<file path="src/rtl/array_12_ctrl.sv">
// array_12_ctrl: round-robin arbiter and sequencer that shares one masked
// single-port array between requesters A and B and returns read data on
// per-requester response strobes.
//
// Build option: define ARRAY_12_INIT_EN to zero-fill every entry after reset.
// While the fill runs, busy is high and neither requester is granted.
//
// Handshake: a command is accepted in any cycle where req_valid && req_ready.
// Ready may be high without valid. At most one requester is accepted per
// cycle. An accepted command drives the array in that same cycle. Responses
// are single-cycle pulses one cycle after a read is accepted. They cannot be
// back-pressured.
module array_12_ctrl #(
  parameter int DEPTH  = 8,
  parameter int ADDR_W = 3,
  parameter int DATA_W = 30,
  parameter int MASK_W = 2
) (
  input  logic              clk,
  input  logic              rst_n,
  input  logic              a_req_valid,
  output logic              a_req_ready,
  input  logic              a_req_wr,
  input  logic [ADDR_W-1:0] a_req_addr,
  input  logic [MASK_W-1:0] a_req_mask,
  input  logic [DATA_W-1:0] a_req_wdata,
  output logic              a_rsp_valid,
  output logic [DATA_W-1:0] a_rsp_rdata,
  input  logic              b_req_valid,
  output logic              b_req_ready,
  input  logic              b_req_wr,
  input  logic [ADDR_W-1:0] b_req_addr,
  input  logic [MASK_W-1:0] b_req_mask,
  input  logic [DATA_W-1:0] b_req_wdata,
  output logic              b_rsp_valid,
  output logic [DATA_W-1:0] b_rsp_rdata,
  output logic              busy,
  output logic              ram_en,
  output logic              ram_wmode,
  output logic [ADDR_W-1:0] ram_addr,
  output logic [MASK_W-1:0] ram_wmask,
  output logic [DATA_W-1:0] ram_wdata,
  input  logic [DATA_W-1:0] ram_rdata
);

  // Identity of a requester. Used both for the round-robin history and for
  // the owner of an in-flight read.
  typedef enum logic {GNT_A = 1'b0, GNT_B = 1'b1} grant_e;

  // The address width must be able to reach every entry.
  if (DEPTH > (1 << ADDR_W)) begin : g_addr_too_narrow
  end

  grant_e            r_last_grant;
  grant_e            r_owner;
  logic              r_pend;
  logic              w_busy;
  logic              w_init_we;
  logic [ADDR_W-1:0] w_init_addr;
  logic              w_a_acc;
  logic              w_b_acc;

`ifdef ARRAY_12_INIT_EN
  localparam logic [ADDR_W-1:0] LAST_ADDR = ADDR_W'(DEPTH - 1);

  logic              r_busy;
  logic [ADDR_W-1:0] r_init_addr;

  // Zero-fill sweep: one entry per cycle from address 0, then release busy.
  always_ff @(posedge clk or negedge rst_n) begin
    if (!rst_n) begin
      r_busy      <= 1'b1;
      r_init_addr <= '0;
    end else if (r_busy) begin
      r_init_addr <= r_init_addr + 1'b1;
      if (r_init_addr == LAST_ADDR) r_busy <= 1'b0;
    end
  end

  // The sweep drives the port only once reset has been released.
  assign w_busy      = r_busy;
  assign w_init_we   = r_busy & rst_n;
  assign w_init_addr = r_init_addr;
`else
  assign w_busy      = 1'b0;
  assign w_init_we   = 1'b0;
  assign w_init_addr = '0;
`endif

  // Round-robin readies, accepts and the array port multiplexer.
  always_comb begin
    a_req_ready = !w_busy && (!b_req_valid || (r_last_grant == GNT_B));
    b_req_ready = !w_busy && (!a_req_valid || (r_last_grant == GNT_A));
    w_a_acc     = a_req_valid && a_req_ready;
    w_b_acc     = b_req_valid && b_req_ready;
    ram_en      = 1'b0;
    ram_wmode   = 1'b0;
    ram_addr    = '0;
    ram_wmask   = '0;
    ram_wdata   = '0;
    if (w_init_we) begin
      ram_en    = 1'b1;
      ram_wmode = 1'b1;
      ram_addr  = w_init_addr;
      ram_wmask = '1;
    end else if (w_a_acc) begin
      ram_en    = 1'b1;
      ram_wmode = a_req_wr;
      ram_addr  = a_req_addr;
      ram_wmask = a_req_wr ? a_req_mask : '0;
      ram_wdata = a_req_wdata;
    end else if (w_b_acc) begin
      ram_en    = 1'b1;
      ram_wmode = b_req_wr;
      ram_addr  = b_req_addr;
      ram_wmask = b_req_wr ? b_req_mask : '0;
      ram_wdata = b_req_wdata;
    end
  end

  // Remember the most recent winner so the other side wins the next tie.
  always_ff @(posedge clk or negedge rst_n) begin
    if (!rst_n) begin
      r_last_grant <= GNT_B;
    end else if (w_a_acc) begin
      r_last_grant <= GNT_A;
    end else if (w_b_acc) begin
      r_last_grant <= GNT_B;
    end
  end

  // Track the read in flight: it returns the cycle after it is accepted.
  always_ff @(posedge clk or negedge rst_n) begin
    if (!rst_n) begin
      r_pend  <= 1'b0;
      r_owner <= GNT_A;
    end else begin
      r_pend <= (w_a_acc && !a_req_wr) || (w_b_acc && !b_req_wr);
      if (w_a_acc && !a_req_wr) r_owner <= GNT_A;
      else if (w_b_acc && !b_req_wr) r_owner <= GNT_B;
    end
  end

  assign busy        = w_busy;
  assign a_rsp_valid = r_pend && (r_owner == GNT_A);
  assign b_rsp_valid = r_pend && (r_owner == GNT_B);
  assign a_rsp_rdata = a_rsp_valid ? ram_rdata : '0;
  assign b_rsp_rdata = b_rsp_valid ? ram_rdata : '0;

endmodule

</file>
<file path="config.mk">
export PLATFORM = asap7
export DESIGN_NAME = array_12_ctrl
export DESIGN_NICKNAME = d
export VERILOG_FILES = /design/src/rtl/array_12_ctrl.sv
export SDC_FILE = /design/constraint.sdc
export NUM_CORES = 1
export LEC_CHECK = 0
export BUFFER_PORTS_ARGS = -buffer_cell BUFx2_ASAP7_75t_R
export CAP_MARGIN = 20
export CORE_MARGIN = 1
export CORE_UTILIZATION = 23
export CORNER = TC
export DETAILED_ROUTE_END_ITERATION = 10
export HOLD_SLACK_MARGIN = 12.0
export PLACE_DENSITY = 0.69
export SYNTH_ARGS = -nofsm -noshare
export SYNTH_HDL_FRONTEND = slang
export SYNTH_SLANG_ARGS = --single-unit
</file>
<file path="constraint.sdc">
# times in ps, capacitances in fF
create_clock -name clk -period 291 [get_ports clk]
set_input_delay 43.65 -clock clk [delete_from_list [all_inputs] [get_ports clk]]
set_output_delay 43.65 -clock clk [all_outputs]
set_load 1 [all_outputs]
</file>
==> results of run 1 <==
## per-layer routing
metal | part of all wire (%) | vias to the layer above | GRT usage [%]
M7 | 0 | - | 0
M6 | 0 | 0 | 0
M5 | 8.5 | 0 | 4.83
M4 | 23 | 75 | 7.98
M3 | 38 | 257 | 13.5
M2 | 30 | 1137 | 16.1
M1 | - | 927 | -
## metrics by stage
| stage | instances | cell area [um^2] | power [mW] | worst slack (ps) | hold WS [ps] |
|---|---|---|---|---|---|
| 6_report | 395 | 30.4 | 0.169 | 4.97 | 17.3 |
| 5_1_grt | 395 | 30.4 | 0.176 | -0.678 | 16.4 |
| 4_1_cts | 394 | 30.3 | 0.169 | 1.30 | 16.3 |
| 3_5_place_dp | 388 | 29.8 | 0.147 | 26.7 | 38.5 |
| 3_3_place_gp | 388 | 29.8 | 0.146 | 29.0 | 38.2 |
| 2_1_floorplan | 140 | 14.6 | 0.0866 | 59.3 | 17.0 |
## power by group
part,switching (mW),internal [mW]
Clock,0.00633,0.0137
Combinational,0.0578,0.0774
Sequential,0.00161,0.0123
## registers in the layout, indices dropped and copies added, names as in the netlist
| register | flops |
|---|---|
| r_last_grant | 1 |
| r_owner | 1 |
| r_pend | 1 |
## logic make-up (layout without fill, tap and decap cells)
family	after synthesis	after routing	synth area share (%)
flops	3	3	7.86
buf+inv	25	222	14.5
compound gates	41	41	35.7
other cells	2	4	0.605
simple gates	67	67	41.3
## cell usage after synthesis
master and number:
OA211x2 1, NOR2x1 1, AO32x2 23, AO21x1 1
OA21x2 1, AO33x2 2, TIELOx1 1, AND3x1 30
BUFx12f 1, OA22x2 1, TIEHIx1 1, BUFx2 15
AO32x1 11, OAI21x1 1, INVx1 5, DFFASRHQNx1 3
NAND2x2 1, AND2x2 31, BUFx3 1, OR2x2 2
AND2x4 1, BUFx6f 3, NAND2x1 1
## critical path: stages, from the launching register on
cell and delay [ps]:
DFFASRHQNx1 71, BUFx3 30, OR2x6 37, AO32x2 44, BUFx2 20
## path summary, 6_finish.rpt
check	start	to	slack (ps)	cells past startpoint
max in group asynchronous	rst_n	r_last_grant$_DFFE_PN1P_	251	2
hold reg to reg	r_last_grant$_DFFE_PN1P_	r_last_grant$_DFFE_PN1P_	89	2
setup / recovery	r_last_grant$_DFFE_PN1P_	ram_wdata[3]	5	4
min in group clk	a_req_valid	r_last_grant$_DFFE_PN1P_	28	2
setup reg to reg	r_last_grant$_DFFE_PN1P_	r_pend$_DFF_PN0_	101	3
hold / removal	rst_n	r_owner$_DFFE_PN0P_	17	2
## timing repair
item,CTS,global route
pin swaps,1,11
setup endpoints to repair,35,35
endpoints found under the hold margin,3,0
resized for setup,2,1
setup buffers,1,1
hold buffers,1,0
## area by class of cell
cell class                      instances  area [um^2]
Sequential cell                         3         1.14
Timing Repair Buffer                  213         15.7
Fill cell                             366         31.3
Tie cell                                4        0.175
Inverter                                5        0.219
Multi-Input combinational cell        108         11.3
Tap cell                               58         1.69
Clock buffer                            4        0.292
==> flow_summary.json, run 1 <==
{
  "setup_viol": 0,
  "ys_ff_latch": 3,
  "synth_area_leaders": "AO32x2 (21%), AND2x2 (19%), AND3x1 (18%)",
  "drive_above_1_share_pct": 83.1,
  "cts_tree": "built",
  "yosysWarnings": 1,
  "wl_m3_um": 283,
  "via_per_inst": 6.07,
  "clk_path_buf_depth": 2,
  "drc": 0,
  "gp_congestion": 0.607,
  "crit_arrival_ps": 242,
  "hold_viol_final": 0,
  "dieWidth_um": 9.93,
  "dieArea_um2": 98.6,
  "path_max_fanout": 34,
  "vias": 2396,
  "grt_max_degree": 37,
  "syn_area_per_cell_um2": 0.105,
  "coreArea_um2": 61.7,
  "synth_cell_types": 23,
  "drt_iter0_markers": 86,
  "p_leak_nw": 29.1,
  "die_y_um": 9.93,
  "diodes": 0,
  "fin_util_pct": 49.3,
  "seq_area_frac_synth_pct": 7.86,
  "powerDensity_nw_per_um2": 5560,
  "synth_top_area_share_pct": 20.9,
  "initial_core_util_pct": 23.4,
  "grt_pass1_wl_um": 1090,
  "ios": 208,
  "worstSetupStartpointType": "flip-flop",
  "post-route-min-period_ps": 286,
  "first_pass_iters": 4,
  "clk_latency_ps": 34,
  "fin_skew_ps": 1.36,
  "rows": 29,
  "synth_area_um2": 14.5,
  "cts_root_buffer": "BUFx2",
  "wl_per_cell_um": 1.88,
  "routed_wl_um": 741,
  "status": "completed",
  "max_slew.worst_pin.slew_ps": 78.2,
  "peakVddDrop_v": 0.00130,
  "synth_largest_area_cell": "AO32x2",
  "worstSetupPathType": "flip-flop to primary output",
  "hold_path_class": "primary input to async pin",
  "grt_pass1_vias": 2293,
  "wl_m2_um": 223,
  "hpwl_um": 621,
  "slew_violations": 0,
  "clk_pin_slew_worst_paths_ps": 10,
  "tns_ps": 0,
  "timing.fmax_mhz": 3500,
  "end_kind": "primary output",
  "final_common_cell": "BUFx2",
  "rsz0062_at_grt": "yes",
  "port_buffers": 206,
  "cap_viol_max_count": 0,
  "cp.required_ps": 247,
  "nets": 444,
  "grt_overflow_total": 0,
  "synth_cells": 138,
  "period_share_pct": 98.3,
  "final_antenna_net_count": 0,
  "wl_m4_um": 171,
  "htreeDepth": 1,
  "numCtsBuffers": 3,
  "clock_sink_count": 3,
  "grt_usage_pct": 8.47,
  "area_growth_pct": 110,
  "final_cell_mix": "BUFx2 (211), AND2x2 (31), AND3x1 (30)",
  "slew_headroom_pct": 75.6
}
Power figures use the tool's default switching activity.
==> run 2, diff against run 1 <==
--- a/config.mk
+++ b/config.mk
@@ -6,10 +6,10 @@
 export NUM_CORES = 1
 export LEC_CHECK = 0
 export BUFFER_PORTS_ARGS = -buffer_cell BUFx2_ASAP7_75t_R
-export CAP_MARGIN = 20
 export CORE_MARGIN = 1
 export CORE_UTILIZATION = 23
 export CORNER = TC
+export CTS_BUF_LIST = BUFx8_ASAP7_75t_R
 export DETAILED_ROUTE_END_ITERATION = 10
 export HOLD_SLACK_MARGIN = 12.0
 export PLACE_DENSITY = 0.69
==> run 2 against run 1 <==
Power is 14% higher; sequential share of layout area is 0.069 points lower; fmax increased by 0.38%; critical endpoint is now ram_wdata[28].
==> flow_summary.json, run 2 (same netlist as run 1, synthesis figures left out) <==
{
  "status": "completed",
  "top_regs": "r_last_grant (1), r_owner (1), r_pend (1)",
  "final_common_cell": "BUFx2",
  "period_share_pct": 97.9,
  "rows": 29,
  "grt_max_degree": 37,
  "routed_wl_um": 748,
  "cts_tree": "built",
  "wl_m3_um": 290,
  "grt_pass1_vias": 2320,
  "clock_sink_count": 3,
  "pwr-share-clk_pct": 22.2,
  "cp.required_ps": 247,
  "timing.fmax_mhz": 3510,
  "switchingPower_mw": 0.0673,
  "numCtsBuffers": 3,
  "coreArea_um2": 61.7,
  "wl_m2_um": 220,
  "ios": 208,
  "cap_viol_max_count": 0,
  "wl_m4_um": 174,
  "setup_viol": 0,
  "rrSetupSlack_ps": 110,
  "internal_power_mw": 0.126,
  "gp_congestion": 0.607,
  "final_antenna_net_count": 0,
  "rsz0062_at_grt": "no",
  "via_per_inst": 6.09,
  "powerDensity_nw_per_um2": 6220,
  "slowest_stage": "DFFASRHQNx1",
  "fin_skew_ps": 0.553,
  "clk_pin_slew_worst_paths_ps": 9,
  "clk_path_buf_depth": 2,
  "multiInputGateArea_um2": 11.4,
  "port_buffers": 206,
  "drt_iter0_markers": 91,
  "die_y_um": 9.93,
  "vias": 2422,
  "final_cell_mix": "BUFx2 (209), AND2x2 (31), AND3x1 (30)",
  "drc": 0,
  "fill_cells": 367,
  "p_leak_nw": 29.9,
  "grt_overflow_total": 0,
  "dieWidth_um": 9.93,
  "slew_headroom_pct": 75.5,
  "initial_core_util_pct": 23.4,
  "worstSetupStartpointType": "flip-flop",
  "cp_top_family": "flip-flops",
  "hpwl_um": 621,
  "crit_arrival_ps": 241,
  "switching_share_pct": 34.9,
  "diodes": 0,
  "grt_usage_pct": 8.55,
  "peakVddDrop_v": 0.00183,
  "crit_buf_inv": 1,
  "hold_path_class": "primary input to flip-flop",
  "dp.cells": 388,
  "p_comb_share_pct": 70.4,
  "hold_viol_final": 0,
  "grt_pass1_wl_um": 1100,
  "regArea_um2": 1.14,
  "end_kind": "primary output",
  "slew_violations": 0,
  "post-route-min-period_ps": 285,
  "clk_latency_ps": 40,
  "hold_ws_ps": 24.3,
  "cts_root_buffer": "BUFx8",
  "pwr-share-seq_pct": 7.4,
  "fin_util_pct": 50.2,
  "cpPeakStageDelay_ps": 79,
  "max_slew.worst_pin.slew_ps": 78.3,
  "wl_per_cell_um": 1.88,
  "drive_above_1_share_pct": 82.9,
  "area_growth_pct": 114,
  "dieArea_um2": 98.6,
  "worstPathCellList": "OR2x6, AO32x2, BUFx2",
  "path_max_fanout": 34,
  "nets": 447,
  "htreeDepth": 1,
  "worstSetupPathType": "flip-flop to primary output",
  "instances_no_fill": 398,
  "first_pass_iters": 4,
  "tns_ps": 0
}
-- run 2: changes by cell type in the layout (fill, tap and decap cells not counted), sizes merged --
cell,before,now
AND2,32,33
BUF,217,218
INV,5,6
-- run 2: path summary, 6_finish.rpt --
kind                                                from                       end  cells after the start
worst max-delay path            r_last_grant$_DFFE_PN1P_             ram_wdata[28]                      3
worst min-delay path                         a_req_valid  r_last_grant$_DFFE_PN1P_                      2
worst max register to register  r_last_grant$_DFFE_PN1P_          r_pend$_DFF_PN0_                      3
worst min register to register  r_last_grant$_DFFE_PN1P_  r_last_grant$_DFFE_PN1P_                      2
max in group asynchronous                          rst_n          r_pend$_DFF_PN0_                      4
min in group asynchronous                          rst_n  r_last_grant$_DFFE_PN1P_                      3
-- run 2: power by group through the flow --
stage	Sequential, mW	Clock (mW)	Combinational (mW)
after floorplan	0.0149	0	0.0717
after global placement	0.0143	0	0.132
after detailed placement	0.0145	0	0.132
after CTS	0.0144	0.0434	0.136
after global routing	0.0145	0.0442	0.142
final	0.0143	0.0428	0.136
-- run 2: stage by stage --
stage               instance area (um^2)  setup slack [ps]  power (mW)
floorplan                           14.6              59.3      0.0866
global placement                    29.8              29.0       0.146
detailed placement                  29.8              26.7       0.147
CTS                                 30.9              6.23       0.193
global route                        31.0              1.45       0.200
finish                              31.0              6.06       0.193
-- run 2: area by class of cell --
cell class | count | area share (%)
Timing Repair Buffer | 215 | 51.0
Multi-Input combinational cell | 109 | 36.8
Tap cell | 58 | 5.45
Sequential cell | 3 | 3.67
Clock buffer | 3 | 1.69
Inverter | 5 | 0.705
Tie cell | 4 | 0.564
Clock inverter | 1 | 0.141
-- run 2: worst register-to-register path, stage by stage (launching register included) --
cell and delay, ps:
DFFASRHQNx1 79, NAND2x2 27, AND2x4 33, AO21x1 24
-- run 2: what timing repair did --
item	in CTS	in global routing
pin swaps	1	1
hold buffers	3	0
resized for setup	3	0
setup endpoints to repair	35	24
setup buffers	2	0
cloned	0	1
endpoints found under the hold margin	3	0
-- run 2: routing by layer --
metal	part of all wire (%)	GRT usage (%)
M3	39	13.8
M5	8.4	4.83
M4	23	7.98
M7	0	0
M2	29	16.2
M6	0	0
==> run 3, diff against run 2 <==
--- a/config.mk
+++ b/config.mk
@@ -5,6 +5,7 @@
 export SDC_FILE = /design/constraint.sdc
 export NUM_CORES = 1
 export LEC_CHECK = 0
+export ABC_AREA = 1
 export BUFFER_PORTS_ARGS = -buffer_cell BUFx2_ASAP7_75t_R
 export CORE_MARGIN = 1
 export CORE_UTILIZATION = 23
@@ -12,7 +13,6 @@
 export CTS_BUF_LIST = BUFx8_ASAP7_75t_R
 export DETAILED_ROUTE_END_ITERATION = 10
 export HOLD_SLACK_MARGIN = 12.0
-export PLACE_DENSITY = 0.69
 export SYNTH_ARGS = -nofsm -noshare
 export SYNTH_HDL_FRONTEND = slang
 export SYNTH_SLANG_ARGS = --single-unit
==> run 3 against run 2 <==
Via count grew 5.2%; utilization shrank 8.6 points; fmax grew 0.79%; global-route usage shrank 2.0 points; synthesized area grew 46%; sequential share of layout area shrank 0.63 points; synthesized cell count grew 52%; die area grew 36%; power grew 9.9%; largest power group unchanged.
==> flow_summary.json, run 3 <==
{
  "status": "completed",
  "drive_above_1_share_pct": 66.5,
  "coreArea_um2": 89.8,
  "initial_core_util_pct": 23.4,
  "cp.required_ps": 247,
  "cp_top_family": "flip-flops",
  "hold_path_end": "r_pend$_DFF_PN0_",
  "grt_usage_pct": 6.57,
  "synth-main-ff-cell": "DFFASRHQNx1",
  "peakVddDrop_v": 0.00180,
  "fill_cells": 511,
  "drt_iter0_markers": 24,
  "hpwl_um": 655,
  "synth_cells": 210,
  "final_antenna_net_count": 0,
  "clock_sink_count": 3,
  "cts_tree": "built",
  "numCtsBuffers": 3,
  "wl_per_cell_um": 1.57,
  "multiInputGateArea_um2": 15.4,
  "crit_buf_inv": 2,
  "whs_path_depth": 2,
  "fin_skew_ps": 0.362,
  "timing.fmax_mhz": 3540,
  "hold_path_class": "primary input to flip-flop",
  "cap_viol_max_count": 0,
  "powerDensity_nw_per_um2": 5670,
  "via_per_inst": 5.25,
  "diodes": 0,
  "dp.cells": 475,
  "hold_ws_ps": 22.2,
  "p_leak_nw": 34.9,
  "final_cell_mix": "BUFx2 (208), OAI21x1 (38), INVx1 (37)",
  "synth_area_um2": 21.1,
  "synth_top_area_share_pct": 21.1,
  "async_flop_share_pct": 100,
  "dieWidth_um": 11.6,
  "synth_common_cells": "OAI21x1 (38), INVx1 (36), AND2x2 (33), AND3x1 (30), NAND2x1 (22)",
  "end_kind": "primary output",
  "synth_cell_types": 17,
  "syn_area_per_cell_um2": 0.100,
  "clk_latency_ps": 40,
  "synth_largest_area_cell": "OAI21x1",
  "rsz0062_at_grt": "yes",
  "yosysWarnings": 1,
  "regArea_um2": 1.14,
  "drc": 0,
  "crit_arrival_ps": 239,
  "period_share_pct": 97.2,
  "routed_wl_um": 761,
  "slowest_stage": "DFFASRHQNx1",
  "nets": 522,
  "ys_ff_latch": 3,
  "post-route-min-period_ps": 283,
  "first_pass_iters": 3,
  "grt_overflow_total": 0,
  "reg2reg_depth": 4,
  "dpl-instance-area_um2": 36.1,
  "htreeDepth": 1,
  "grt_pass1_wl_um": 1170,
  "slew_violations": 0,
  "die_y_um": 11.6,
  "cts_root_buffer": "BUFx8",
  "fin_util_pct": 41.6,
  "seq_area_frac_synth_pct": 5.40,
  "cpPeakStageDelay_ps": 72,
  "worstPathCellList": "AOI21x1, BUFx10, NAND2x1, OAI21x1, BUFx2",
  "rows": 35,
  "area_growth_pct": 77.6,
  "setup_viol": 0,
  "synth_area_leaders": "OAI21x1 (21%), NAND2x2 (14%), AND2x2 (14%)",
  "ios": 208,
  "grt_max_degree": 37,
  "clk_path_buf_depth": 2,
  "grt_pass1_vias": 2549,
  "path_max_fanout": 18,
  "gp_congestion": 0.548,
  "rrSetupSlack_ps": 94,
  "dieArea_um2": 134,
  "clk_pin_slew_worst_paths_ps": 9,
  "port_buffers": 206,
  "worst_r2r_endpoint": "r_pend$_DFF_PN0_",
  "slew_headroom_pct": 74.6,
  "instances_no_fill": 485,
  "r2r_start": "r_last_grant$_DFFE_PN1P_",
  "hold_viol_final": 0,
  "worstHoldStart": "a_req_wr",
  "synth_most_common_cell": "OAI21x1",
  "top_regs": "r_last_grant (1), r_owner (1), r_pend (1)",
  "final_common_cell": "BUFx2",
  "final_area_um2": 37.4,
  "vias": 2547,
  "max_slew.worst_pin.slew_ps": 81.1,
  "p_total_mw": 0.212,
  "worstSetupStartpointType": "flip-flop",
  "worstSetupPathType": "flip-flop to primary output"
}
run 3: cell families (layout without fill, tap and decap cells):
logic type | count (synthesis) | in the layout | synth area share, %
flops | 3 | 3 | 5.40
simple gates | 106 | 106 | 49.6
compound gates | 42 | 42 | 23.5
buf+inv | 57 | 260 | 21.1
other cells | 2 | 4 | 0.416
run 3: cell type report:
class | instances | area share [%]
clock inverter | 1 | 0.117
tie | 4 | 0.468
sequential | 3 | 3.04
timing repair buffer | 215 | 43.0
inverter | 40 | 5.07
clock buffer | 3 | 1.40
timing repair inverter | 1 | 0.234
multi-input combinational | 148 | 41.2
tap | 70 | 5.46
run 3: metal layers:
metal / vias to the layer above / routed length [um] / GRT usage, %
M3: 227 / 300 / 11.3
M5: 0 / 107 / 5.02
M4: 118 / 103 / 3.63
M1: 1049 / - / -
M2: 1153 / 250 / 12.8
M6: 0 / 0 / 0
M7: - / 0 / 0
run 3: power breakdown:
group	internal, mW	switching, mW	total (mW)
Sequential	0.0123	0.00170	0.0140
Clock	0.0352	0.00758	0.0428
Combinational	0.0774	0.0778	0.155
Total	0.125	0.0871	0.212
run 3: timing repair:
| action | CTS | global route |
|---|---|---|
| pin swaps | 0 | 2 |
| hold endpoints to repair | 3 | 0 |
| setup endpoints to repair | 36 | 36 |
| resized for setup | 7 | 1 |
| hold buffers | 2 | 0 |
| setup buffers | 1 | 1 |
| gates cloned | 1 | 1 |
run 3: worst max-delay path by stage:
stage	from	endpoint	slack (ps)	cells past startpoint
after floorplan	r_last_grant$_DFFE_PN1P_	ram_addr[1]	66	5
after global placement	r_last_grant$_DFFE_PN1P_	ram_wdata[9]	28	5
after detailed placement	r_last_grant$_DFFE_PN1P_	ram_wdata[9]	26	5
after CTS	r_last_grant$_DFFE_PN1P_	ram_wmask[1]	2	5
after global routing	r_last_grant$_DFFE_PN1P_	ram_wmode	-2	5
final	r_last_grant$_DFFE_PN1P_	ram_wmask[0]	8	5
run 3: stage by stage:
stage | setup TNS [ps] | setup slack [ps]
global route | -4.40 | -2.46
finish | 0 | 8.29
global placement | 0 | 28.4
CTS | 0 | 1.65
floorplan | 0 | 66.2
detailed placement | 0 | 25.8
